[src/rtl/imem_fetch_ctrl.sv]
// imem_fetch_ctrl: instruction fetch sequencer for the word-indexed ROM.
// Holds the PC and issues one ROM read per cycle into a 2-entry prefetch
// queue. Decode sees the queue head through a valid/ready handshake.
// A branch/jump redirect flushes the queue and reloads the PC. Fetch halts
// once the PC runs past the populated ROM depth.
module imem_fetch_ctrl #(
   parameter int          MEM_DEPTH = 16,
   parameter logic [31:0] BOOT_PC   = 32'd0,
   parameter int          CNT_W     = 16
) (
   input  logic             clk,
   input  logic             rst,
   input  logic             start,
   output logic [31:0]      imem_addr,
   input  logic [31:0]      imem_instr,
   output logic             instr_valid,
   input  logic             instr_ready,
   output logic [31:0]      instr_out,
   output logic [31:0]      instr_pc,
   input  logic             redirect_valid,
   input  logic [31:0]      redirect_pc,
   output logic             busy,
   output logic             halted,
   output logic [CNT_W-1:0] fetch_count
);

   typedef enum logic [1:0] {IDLE, RUN, HALT} state_t;

   localparam logic [31:0] LAST_PC = 32'(MEM_DEPTH - 1);
   localparam logic [31:0] DEPTH32 = 32'(MEM_DEPTH);

   state_t      state;
   state_t      state_next;
   logic [31:0] pc;
   logic [1:0]  count;
   logic [1:0]  count_next;
   logic [31:0] q1_instr;
   logic [31:0] q1_pc;
   logic        pop;
   logic        issue;
   logic        target_ok;

   assign imem_addr = pc;

   // Handshake, fetch issue and next-state decisions; redirect has priority.
   always_comb begin
      pop        = instr_valid && instr_ready;
      issue      = (state == RUN) && !redirect_valid && ((count != 2'd2) || pop);
      target_ok  = redirect_pc < DEPTH32;
      state_next = state;
      count_next = count + {1'b0, issue} - {1'b0, pop};
      if (redirect_valid) begin
         count_next = 2'd0;
         case (state)
            RUN:     if (!target_ok) state_next = HALT;
            HALT:    if (target_ok)  state_next = RUN;
            default: state_next = state;
         endcase
      end else begin
         case (state)
            IDLE:    if (start) state_next = RUN;
            RUN:     if (issue && (pc == LAST_PC)) state_next = HALT;
            default: state_next = state;
         endcase
      end
   end

   // State, PC, counter and queue storage with registered status outputs.
   always_ff @(posedge clk) begin
      if (rst) begin
         state       <= IDLE;
         pc          <= BOOT_PC;
         count       <= 2'd0;
         instr_valid <= 1'b0;
         instr_out   <= 32'd0;
         instr_pc    <= 32'd0;
         q1_instr    <= 32'd0;
         q1_pc       <= 32'd0;
         busy        <= 1'b0;
         halted      <= 1'b0;
         fetch_count <= '0;
      end else begin
         state       <= state_next;
         busy        <= (state_next == RUN);
         halted      <= (state_next == HALT);
         count       <= count_next;
         instr_valid <= (count_next != 2'd0);

         if (redirect_valid)
            pc <= redirect_pc;
         else if (issue)
            pc <= pc + 32'd1;
         else if ((state == IDLE) && start)
            pc <= BOOT_PC;

         if (issue)
            fetch_count <= fetch_count + 1'b1;

         // Flushed entries are simply forgotten via count; data regs may keep
         // stale values because instr_valid qualifies them.
         if (!redirect_valid) begin
            // Head slot: advance from slot 1, or take the new fetch when the
            // head is empty or being consumed with nothing behind it.
            if (pop && (count == 2'd2)) begin
               instr_out <= q1_instr;
               instr_pc  <= q1_pc;
            end else if (issue && ((count == 2'd0) || ((count == 2'd1) && pop))) begin
               instr_out <= imem_instr;
               instr_pc  <= pc;
            end
            // Second slot: new fetch lands behind a head that stays.
            if (issue && ((count == 2'd2) || ((count == 2'd1) && !pop))) begin
               q1_instr <= imem_instr;
               q1_pc    <= pc;
            end
         end
      end
   end

endmodule

[config.mk]
export PLATFORM = asap7
export DESIGN_NAME = imem_fetch_ctrl
export DESIGN_NICKNAME = d
export VERILOG_FILES = /design/src/rtl/imem_fetch_ctrl.sv
export SDC_FILE = /design/constraint.sdc
export NUM_CORES = 1
export LEC_CHECK = 0
export BUFFER_PORTS_ARGS = -buffer_cell BUFx3_ASAP7_75t_R
export CORE_MARGIN = 1
export CORE_UTILIZATION = 50
export CORNER = BC
export CTS_BUF_LIST = BUFx16f_ASAP7_75t_R
export DETAILED_ROUTE_END_ITERATION = 10
export GPL_TIMING_DRIVEN = 0
export PLACE_DENSITY = 0.75
export SKIP_CTS_REPAIR_TIMING = 1
export SYNTH_ARGS = -nofsm -noshare
export SYNTH_HDL_FRONTEND = slang
export SYNTH_SLANG_ARGS = --single-unit
[constraint.sdc]
# times in ps, capacitances in fF
create_clock -name clk -period 313 [get_ports clk]
set_input_delay 46.95 -clock clk [delete_from_list [all_inputs] [get_ports clk]]
set_output_delay 46.95 -clock clk [all_outputs]
set_load 0.5 [all_outputs]
---- Yosys cells after proc, flatten, opt, wreduce, memory -nomap -nowiden ----
Cells that the tools add are included.
storage, ports and cells
  output and inout port bits .............. 115
  input bits .............................. 69
  word-level logic and storage cells ...... 62
  register bits ........................... 183
cells by class
  equality and inequality tests ........... 8
  mux-type cells .......................... 15
  reduce and logical (&&, ||, !) cells .... 22
  add/subtract/negate cells ............... 4
  order comparisons ....................... 1
  bitwise gates (word level) .............. 1
operator list
  kind                                                  number
  2-to-1 mux 32 bit                                     7
  adder 32 x 1 -> 32 bit (second input constant)        1
  == test 32 x 4 -> 1 bit (second input constant)       1
  < comparator 32 x 5 -> 1 bit (second input constant)  1
  adder 16 x 1 -> 16 bit (second input constant)        1
  2-to-1 mux 2 bit                                      6
  logical AND 1 bit                                     10
  case mux 2 bit (2 select lines)                       2
  == test 2 x 1 -> 1 bit (second input constant)        3
  == test 2 bit (second input constant)                 3
  zero test 2 bit                                       2
  AND reduction 2 bit                                   2
  nonzero test 2 bit                                    2
  logical OR 1 bit                                      3
  nonzero test 3 bit                                    1
  adder 2 x 1 -> 2 bit                                  1
  zero test 1 bit                                       2
  != test 2 bit (second input constant)                 1
  subtractor 2 x 1 -> 2 bit                             1
  NOT 1 bit                                             1

---- Depth between registers and ports, before layout ----
Gate-level depths: netlist of the first run.
  depth in word-level cells ............... 8
  depth in mapped cells ................... 9
  depth with buffers taken out ............ 6

---- Least setup slack after synthesis of the first run ----
OpenSTA, ideal clock, no wires.
  path type ............................... reg2reg
  start point ............................. register count[1]
  end point ............................... register fetch_count[9]
  stages on the path, launching flop included .. 9
  path buffers ............................ 2
  library setup time ...................... 15.2 ps
  required time ........................... 297.8 ps
  path slack .............................. 82.8 ps
  clock period less this slack ............ 230.2 ps
  data arrival time ....................... 215.0 ps
  cell sequence ........................... DFFHQNx1 -> INVx2 -> OA211x2 -> BUFx3 -> OR5x1 -> BUFx3 -> OR4x1 -> OAI21x1 -> AND3x2
between the ends
  word-level cells in the longest chain between the ends .. 3
ends and longest elaborated chain
  item                    RTL line  text
  from (decl)             35        logic [1:0] count;
  from (signal assigned)  86        count <= count_next;
  != test 2 bit           48        issue = (state == RUN) && !redirect_valid && ((count != 2'd2) || pop);
  logical OR 1 bit        48
  logical AND 1 bit       48
  to (signal assigned)    97        fetch_count <= fetch_count + 1'b1;
  to (decl)               24        output logic [CNT_W-1:0] fetch_count
Every way passes these cells.
A chain may end at the register's enable or synchronous reset.

---- Worst setup path in the final report of the first run ----
  start point ............................. register count[1]
  end point ............................... register pc[7] (netlist: imem_addr[7])
between the ends
  word-level cells in the longest chain between the ends .. 5
  elaborated cells on any way between the ends .. 6
  classes of those cells .................. 1 x eq/ne; 2 x mux; 3 x reduce/logical
ends and longest elaborated chain
  item                   RTL line  text
  != test 2 bit (*)      48
  logical OR 1 bit (*)   48
  logical AND 1 bit (*)  48
  2-to-1 mux 32 bit      91        else if (issue)
  2-to-1 mux 32 bit      89        if (redirect_valid)
  to (signal assigned)   90        pc <= redirect_pc;
  to (signal assigned)   92        pc <= pc + 32'd1;
  to (decl)              34        logic [31:0] pc;
Every way passes the cells marked *; elsewhere a longest branch is shown, timed or not.

==> results.cfg, run 1 <==
[critical_path]
slowest_stage = DFFHQNx1
start_kind = flop
critPathArrivalTime_ps = 289
required_ps = 351
critPathTopFamily = buffers and inverters
critPathKind = reg -> reg
cp_cell_sequence = INVx2 -> OA211x2 -> BUFx3 -> OR2x2 -> BUFx2 -> NAND2x1 -> BUFx2 -> OA211x2
cp.buffers_inverters = 4
worst_path_largest_cell_delay_ps = 46
critPathMaxFanout = 10
endpoint_kind = flop

[logic_synthesis]
synth_area_leaders = DFFHQNx1, OA211x2, NAND2x1
synth_area_per_cell_sq_um = 0.134
ys_ff_latch = 183
seq_area_frac_synth = 0.404
yosysWarningCount = 1
async_reset_ff_frac = 0
synth_nets = 1059
synth_top_cell_by_area = DFFHQNx1
synth_top_area_share = 0.404
yosys.cell_types.count = 35
synthCells = 990
synth_area_sq_um = 132
synth_flop_cell = DFFHQNx1

[route]
wire_per_inst_microns = 2.38
postRouteAntennaNets = 0
drc_errors = 0
wirelength_microns = 3150
vias = 10194
via_per_inst = 7.71
firstDrtPassIters = 5
drtIter0Drc = 245

[worst_hold_path]
min_path_type = in -> reg

[pwr]
p_leak_nw = 103
irDropWorstVdd_v = 0.00729
total_power_mw = 2.15
p_per_area_mw_per_mm2 = 13500

[sta]
setup_viol = 0
min_period_over_period = 0.801
slew_violations = 0
max_freq_mhz = 3990
period_needed_ps = 251
skew_ps = 12.0
holdWs_ps = 7.77
fin_tns_setup_ps = 0
rsz0062_at_grt = false
worst_pin_slew_ps = 59.3
final_hold_viol_count = 0
max-slew-margin-rel = 0.815

[cts]
cts_sinks = 183
path_clk_slew_ps = 11
cts_buffers = 17
htree_levels = 4
clk_latency_ps = 54
ctsRootBufferMaster = BUFx16f
cts_tree = done
cts_max_path_buffers = 2

[placed_design]
post-dp-hpwl_microns = 2370
portBuffers = 182
dpl_cell_area_sq_um = 152
place_congestion = 0.611

[die]
die_y_microns = 18.3
die_w_microns = 18.3
initial_core_util = 0.512
io_pins = 184
core_area_sq_um = 258
fp.dieArea_sq_um = 333
row_count = 59

[global_route]
grt_max_degree = 18
track_usage = 0.112
grt_pass1_wl_microns = 4920
grt-ovfl-total = 0
grt_pass1_vias = 9249

[job]
drv_cap = 0

[cells_and_area]
finalInstanceArea_sq_um = 160
multiInputGateArea_sq_um = 66.6
layout_common_cells = BUFx3, DFFHQNx1, NAND2x1, OA211x2, INVx1
num_antenna_cells = 0
layout.nets = 1260
fillCellCount = 1377
final-seq-area_sq_um = 53.4
layout-drive-gt1-share = 0.419
area_growth_pct = 20.9
final_common_cell = BUFx3

[run_status]
outcome = finished, final reports clean
-- worst register-to-register path, delay by kind of cell (launching register included) --
family,cells,stage delay [ps]
DFF,1,46
buffers and inverters,4,88
and+or+nand+nor,2,49
AOI/OAI and AO/OA,2,54
-- synthesized netlist by cell type (9+ instances only) --
cell type	number
INVx1	123
AOI21x1	9
BUFx2	76
OR4x1	29
DFFHQNx1	183
AND3x1	14
AO221x1	10
AO32x1	13
OR2x2	9
OAI21x1	9
OA211x2	151
NAND2x1	153
OR5x1	13
AOI211x1	66
AO21x1	24
AND2x2	19
OA21x2	9
OR3x1	22
-- metal layers --
layer / part of all wire / wire, microns / up-vias / GRT usage
M1: - / - / 3892 / -
M2: 0.38 / 1210 / 5355 / 0.276
M3: 0.46 / 1460 / 813 / 0.213
M4: 0.12 / 371 / 134 / 0.0315
M5: 0.035 / 111 / 0 / 0.0292
M6: 0 / 0 / 0 / 0
M7: 0 / 0 / - / 0
-- sequential cells by signal (all words and copies together) (netlist names) --
register	cells
imem_addr	32
fetch_count	16
instr_out	32
busy	1
count	2
q1_pc	32
instr_valid	1
instr_pc	32
halted	1
state	2
q1_instr	32
-- metrics by stage --
| stage | setup slack, ps | instances | utilization |
|---|---|---|---|
| 5_1_grt | 58.8 | 1322 | 0.619 |
| 3_5_place_dp | 63.6 | 1290 | 0.587 |
| 4_1_cts | 71.9 | 1322 | 0.619 |
| 2_1_floorplan | 82.8 | 990 | - |
| 6_report | 62.3 | 1322 | 0.619 |
| 3_3_place_gp | 62.7 | 1290 | 0.587 |
-- final timing paths --
kind	cells past startpoint	slack [ps]	startpoint	end
max	8	62	count[1]	imem_addr[7]
min reg2reg	1	40	instr_pc[2]	instr_pc[2]
max reg2reg	8	62	count[1]	imem_addr[7]
min	3	8	redirect_pc[3]	imem_addr[3]
-- cell type report --
cell class,count,area share
Tap cell,118,0.0215
Timing Repair Buffer,182,0.0996
Clock buffer,19,0.0381
Buffer,87,0.0420
Multi-Input combinational cell,594,0.417
Clock inverter,13,0.0134
Sequential cell,183,0.334
Inverter,126,0.0348
-- logic make-up (layout without fill, tap and decap cells) --
family,count (synthesis),after routing,share of synthesized area
and+or+nand+nor,284,284,0.199
buffers and inverters,213,427,0.0928
AOI/OAI and AO/OA,297,297,0.289
xor gates and xnor gates,13,13,0.0163
DFF,183,183,0.404
-- report_power, final --
part / internal [mW] / leakage, nW / total, mW / switching (mW)
registers: 0.911 / 30.1 / 0.929 / 0.0177
logic: 0.111 / 65.6 / 0.221 / 0.110
clock network: 0.586 / 7.22 / 1.00 / 0.416
total: 1.61 / 103 / 2.15 / 0.543
No activity file was read; power rests on OpenSTA's default activity.
==> run 2, diff against run 1 <==
- PLACE_DENSITY: 0.75 -> 0.78
- clock period: 313 -> 220 ps (I/O delays scaled with it)
==> run 2 against run 1 <==
Compared with the run above:
- clock skew down 6.5 ps
- combinational power up 52%
- core utilization up 2.5 points
- highest routed layer unchanged
- cell area up 4.0%
- maximum frequency up 6.6%
- largest cell class unchanged
- global-route usage about the same
- die area unchanged
- the flow now finishes with violations (setup timing)
- critical path depth down 2
- clock power up 41%
- wire length up 4.0%
- count of clock-buffer cells in the layout down 1
==> results.cfg, run 2 (synthesized netlist as in run 1, its figures left out) <==
[critical_path]
endpoint_kind = flop
r2r_start = imem_addr[3]
rrSetupSlack_ps = -15
critPathKind = reg -> reg
worst_path_largest_cell_delay_ps = 45
r2r_cells = 6
start_kind = flop
required_ps = 263
slowest_stage = DFFHQNx1
critPathMaxFanout = 7
cp.buffers_inverters = 0
critPathTopFamily = simple AND/OR/NAND/NOR gates
r2r-end = imem_addr[27]
cp_cell_sequence = OR4x2 -> OR3x2 -> OR4x1 -> OA21x2 -> AO221x1 -> OA211x2
critPathArrivalTime_ps = 278

[cts]
cts_tree = done
clk_latency_ps = 48
cts_buffers = 17
cts_sinks = 183
path_clk_slew_ps = 13
ctsRootBufferMaster = BUFx16f
cts_max_path_buffers = 2
htree_levels = 4

[placed_design]
place_congestion = 0.647
portBuffers = 182
post-place-ws_ps = -18.7
dpl_cell_area_sq_um = 152
post-dp-hpwl_microns = 2390

[pwr]
pwr-share-seq = 0.431
irDropWorstVdd_v = 0.0105
switching_share = 0.261
p_leak_nw = 115
pwr-share-clk = 0.460
total_power_mw = 3.07
p_int_mw = 2.27
switching_power_mw = 0.800
p_per_area_mw_per_mm2 = 18500
comb_power_share = 0.109

[sta]
final_hold_viol_count = 0
max-slew-margin-rel = 0.831
max_freq_mhz = 4250
rsz0062_at_grt = true
worst_pin_slew_ps = 54.2
period_needed_ps = 235
worst_slack_ps = -15.1
fin_tns_setup_ps = -731
skew_ps = 5.47
slew_violations = 0
min_period_over_period = 1.07
setup_viol = 76

[die]
fp.dieArea_sq_um = 333
initial_core_util = 0.512
die_w_microns = 18.3
io_pins = 184
die_y_microns = 18.3
row_count = 59
core_area_sq_um = 258

[job]
drv_cap = 0

[worst_hold_path]
min_to = q1_instr[19]
hp-start = imem_instr[19]
holdPathStages = 2
min_path_type = in -> reg

[cells_and_area]
final_common_cell = BUFx3
layout-drive-gt1-share = 0.447
finalInstanceArea_sq_um = 166
area_growth_pct = 25.7
layout_common_cells = BUFx3, DFFHQNx1, NAND2x1, OA211x2, INVx1
num_antenna_cells = 0
layout.nets = 1301

[route]
drc_errors = 0
via_per_inst = 7.75
postRouteAntennaNets = 0
vias = 10568
wirelength_microns = 3280
wire_per_inst_microns = 2.40
firstDrtPassIters = 4
drtIter0Drc = 246

[global_route]
grt_pass1_vias = 9325
grt_pass1_wl_microns = 4930
grt_max_degree = 19
grt-ovfl-total = 0
track_usage = 0.113

[run_status]
violations = setup timing
outcome = finished with violations
-- run 2: changes by cell type in the layout (fill, tap and decap cells not counted), sizes merged --
cell   before  now
BUF       288  327
INV       135  136
AOI21       9   10
-- run 2: worst max-delay path by stage --
| stage | startpoint | end | slack, ps | cells past startpoint |
|---|---|---|---|---|
| floorplan | state[1] | fetch_count[13] | -8 | 9 |
| global placement | imem_addr[3] | imem_addr[26] | -19 | 7 |
| detailed placement | imem_addr[3] | imem_addr[26] | -19 | 7 |
| CTS | state[1] | instr_pc[29] | -18 | 9 |
| global route | state[1] | instr_out[12] | -18 | 9 |
| finish | imem_addr[3] | imem_addr[27] | -15 | 6 |
-- run 2: layout make-up --
| type | count | area (sq um) |
|---|---|---|
| Fill cell | 1311 | 91.9 |
| Clock inverter | 14 | 2.33 |
| Multi-Input combinational cell | 595 | 67.0 |
| Sequential cell | 183 | 53.4 |
| Buffer | 86 | 8.57 |
| Clock buffer | 18 | 5.77 |
| Inverter | 126 | 5.58 |
| Timing Repair Buffer | 223 | 20.0 |
| Tap cell | 118 | 3.44 |
-- run 2: routing by layer --
metal / wire length (microns) / vias to the layer above / GRT usage
M1: - / 3977 / -
M4: 388 / 152 / 0.0338
M3: 1570 / 856 / 0.220
M2: 1200 / 5583 / 0.266
M7: 0 / - / 0
M5: 117 / 0 / 0.0303
M6: 0 / 0 / 0
-- run 2: through the flow --
stage	util	cells	hold WS (ps)
floorplan	-	990	35.3
global route	0.644	1363	3.28
CTS	0.619	1322	-4.47
global placement	0.588	1290	40.2
detailed placement	0.588	1290	40.0
finish	0.644	1363	5.23
-- run 2: worst reg2reg max path, stage by stage (launching register included) --
cell	delay, ps
DFFHQNx1	45
OR4x2	43
OR3x2	38
OR4x1	41
OA21x2	21
AO221x1	19
OA211x2	25
-- run 2: power groups by stage --
stage | sequential [mW] | combinational (mW) | clock [mW]
2_1_floorplan | 1.36 | 0.196 | 0
3_3_place_gp | 1.36 | 0.311 | 0
3_5_place_dp | 1.36 | 0.312 | 0
4_1_cts | 1.32 | 0.314 | 1.41
5_1_grt | 1.32 | 0.347 | 1.45
6_report | 1.32 | 0.336 | 1.41
==> run 3, diff against run 2 <==
- CTS_BUF_LIST: BUFx16f_ASAP7_75t_R -> unset
==> run 3 against run 2 <==
Compared with the run above:
- the flow still finishes with violations (setup timing)
- worst hold slack got worse by 3.2 ps
- critical path depth increased by 3
- wire length is 2.8% higher
- sequential cell count is the same
- cell count rose by 5.0%
- register-to-register slack barely moved
- non-clock buffer count grew 68
- total power fell by 6.6%
- core utilization increased by 1.3 points
- setup slack got worse by 0.15 ps
- largest cell class unchanged
- die area is the same
==> results.cfg, run 3 (synthesized netlist as in run 1, its figures left out) <==
[run_status]
outcome = finished with violations
violations = setup timing

[critical_path]
endpoint_kind = flop
critPathKind = reg -> reg
required_ps = 270
critPathMaxFanout = 16
rrSetupSlack_ps = -15
critPathArrivalTime_ps = 285
start_kind = flop

[pwr]
p_per_area_mw_per_mm2 = 16900
irDropWorstVdd_v = 0.00722
p_leak_nw = 116

[die]
initial_core_util = 0.512
io_pins = 184
row_count = 59
fp.dieArea_sq_um = 333
die_w_microns = 18.3
die_y_microns = 18.3
core_area_sq_um = 258

[route]
via_per_inst = 7.58
postRouteAntennaNets = 0
wire_per_inst_microns = 2.35
vias = 10852
drc_errors = 0
drtIter0Drc = 245
wirelength_microns = 3370
firstDrtPassIters = 4

[worst_hold_path]
min_path_type = in -> reg

[cts]
cts_max_path_buffers = 2
ctsRootBufferMaster = BUFx4
clk_latency_ps = 64
cts_buffers = 17
htree_levels = 4
path_clk_slew_ps = 14
cts_tree = done
cts_sinks = 183

[job]
drv_cap = 0

[placed_design]
post-dp-hpwl_microns = 2390
place_congestion = 0.647
portBuffers = 182

[global_route]
grt_busiest_layer = M2
grt_pass1_wl_microns = 4920
grt_max_degree = 19
grt-ovfl-total = 0
grt_pass1_vias = 9325
use_m4 = 0.0347
m3_usage = 0.221
track_usage = 0.112
m2_usage = 0.263

[sta]
max_freq_mhz = 4250
holdWs_ps = 2.00
period_needed_ps = 235
final_hold_viol_count = 0
slew_violations = 0
rsz0062_at_grt = true
fin_tns_setup_ps = -751
worst_slack_ps = -15.3
setup_viol = 81
min_period_over_period = 1.07
worst_pin_slew_ps = 53.8
max-slew-margin-rel = 0.832
skew_ps = 4.92

[cells_and_area]
final_common_cell = BUFx3
layout_common_cells = BUFx3, DFFHQNx1, NAND2x1, OA211x2, BUFx2
num_antenna_cells = 0
layout.nets = 1369
layout-drive-gt1-share = 0.474
fillCellCount = 1304
area_growth_pct = 28.2
## run 3: power by group
part | internal, mW | switching [mW]
sequential | 1.29 | 0.0253
clock | 0.630 | 0.556
combinational | 0.193 | 0.170
total | 2.11 | 0.751
## run 3: worst max-delay path, stage by stage (launching register included)
cell	delay, ps
DFFHQNx1	39
BUFx6f	16
INVx3	6
OR3x1	23
BUFx6f	17
OR3x2	29
AO21x1	18
BUFx10	20
BUFx6f	24
AOI211x1	10
## run 3: worst paths after layout
path            startpoint            end  cells after the start
min          imem_instr[1]    q1_instr[1]                      3
min reg2reg  instr_out[27]  instr_out[27]                      1
max               state[1]   instr_pc[14]                      9
max reg2reg       state[1]   instr_pc[14]                      9
## run 3: routing by layer
metal	part of all wire	routed length [microns]	vias to the layer above
M7	0	0	-
M6	0	0	0
M5	0.040	134	0
M4	0.12	405	150
M3	0.48	1620	838
M2	0.36	1210	5752
M1	-	-	4112
## run 3: stage by stage
step	cell area, sq um	cells	utilization	setup WS (ps)	total power, mW
finish	170	1431	0.657	-15.3	2.87
detailed placement	152	1290	0.588	-18.7	1.67
global placement	152	1290	0.588	-18.8	1.67
floorplan	132	990	-	-8.40	1.55
global route	170	1431	0.657	-18.6	2.92
CTS	158	1322	0.614	-16.2	2.82
## run 3: layout make-up
class | count | area [sq um] | share of cell area
Sequential cell | 183 | 53.4 | 0.315
Inverter | 126 | 5.58 | 0.0329
Buffer | 86 | 8.33 | 0.0491
Timing Repair Buffer | 291 | 25.1 | 0.148
Multi-Input combinational cell | 595 | 67.0 | 0.395
Clock inverter | 11 | 2.16 | 0.0127
Tap cell | 118 | 3.44 | 0.0203
Clock buffer | 21 | 4.51 | 0.0266
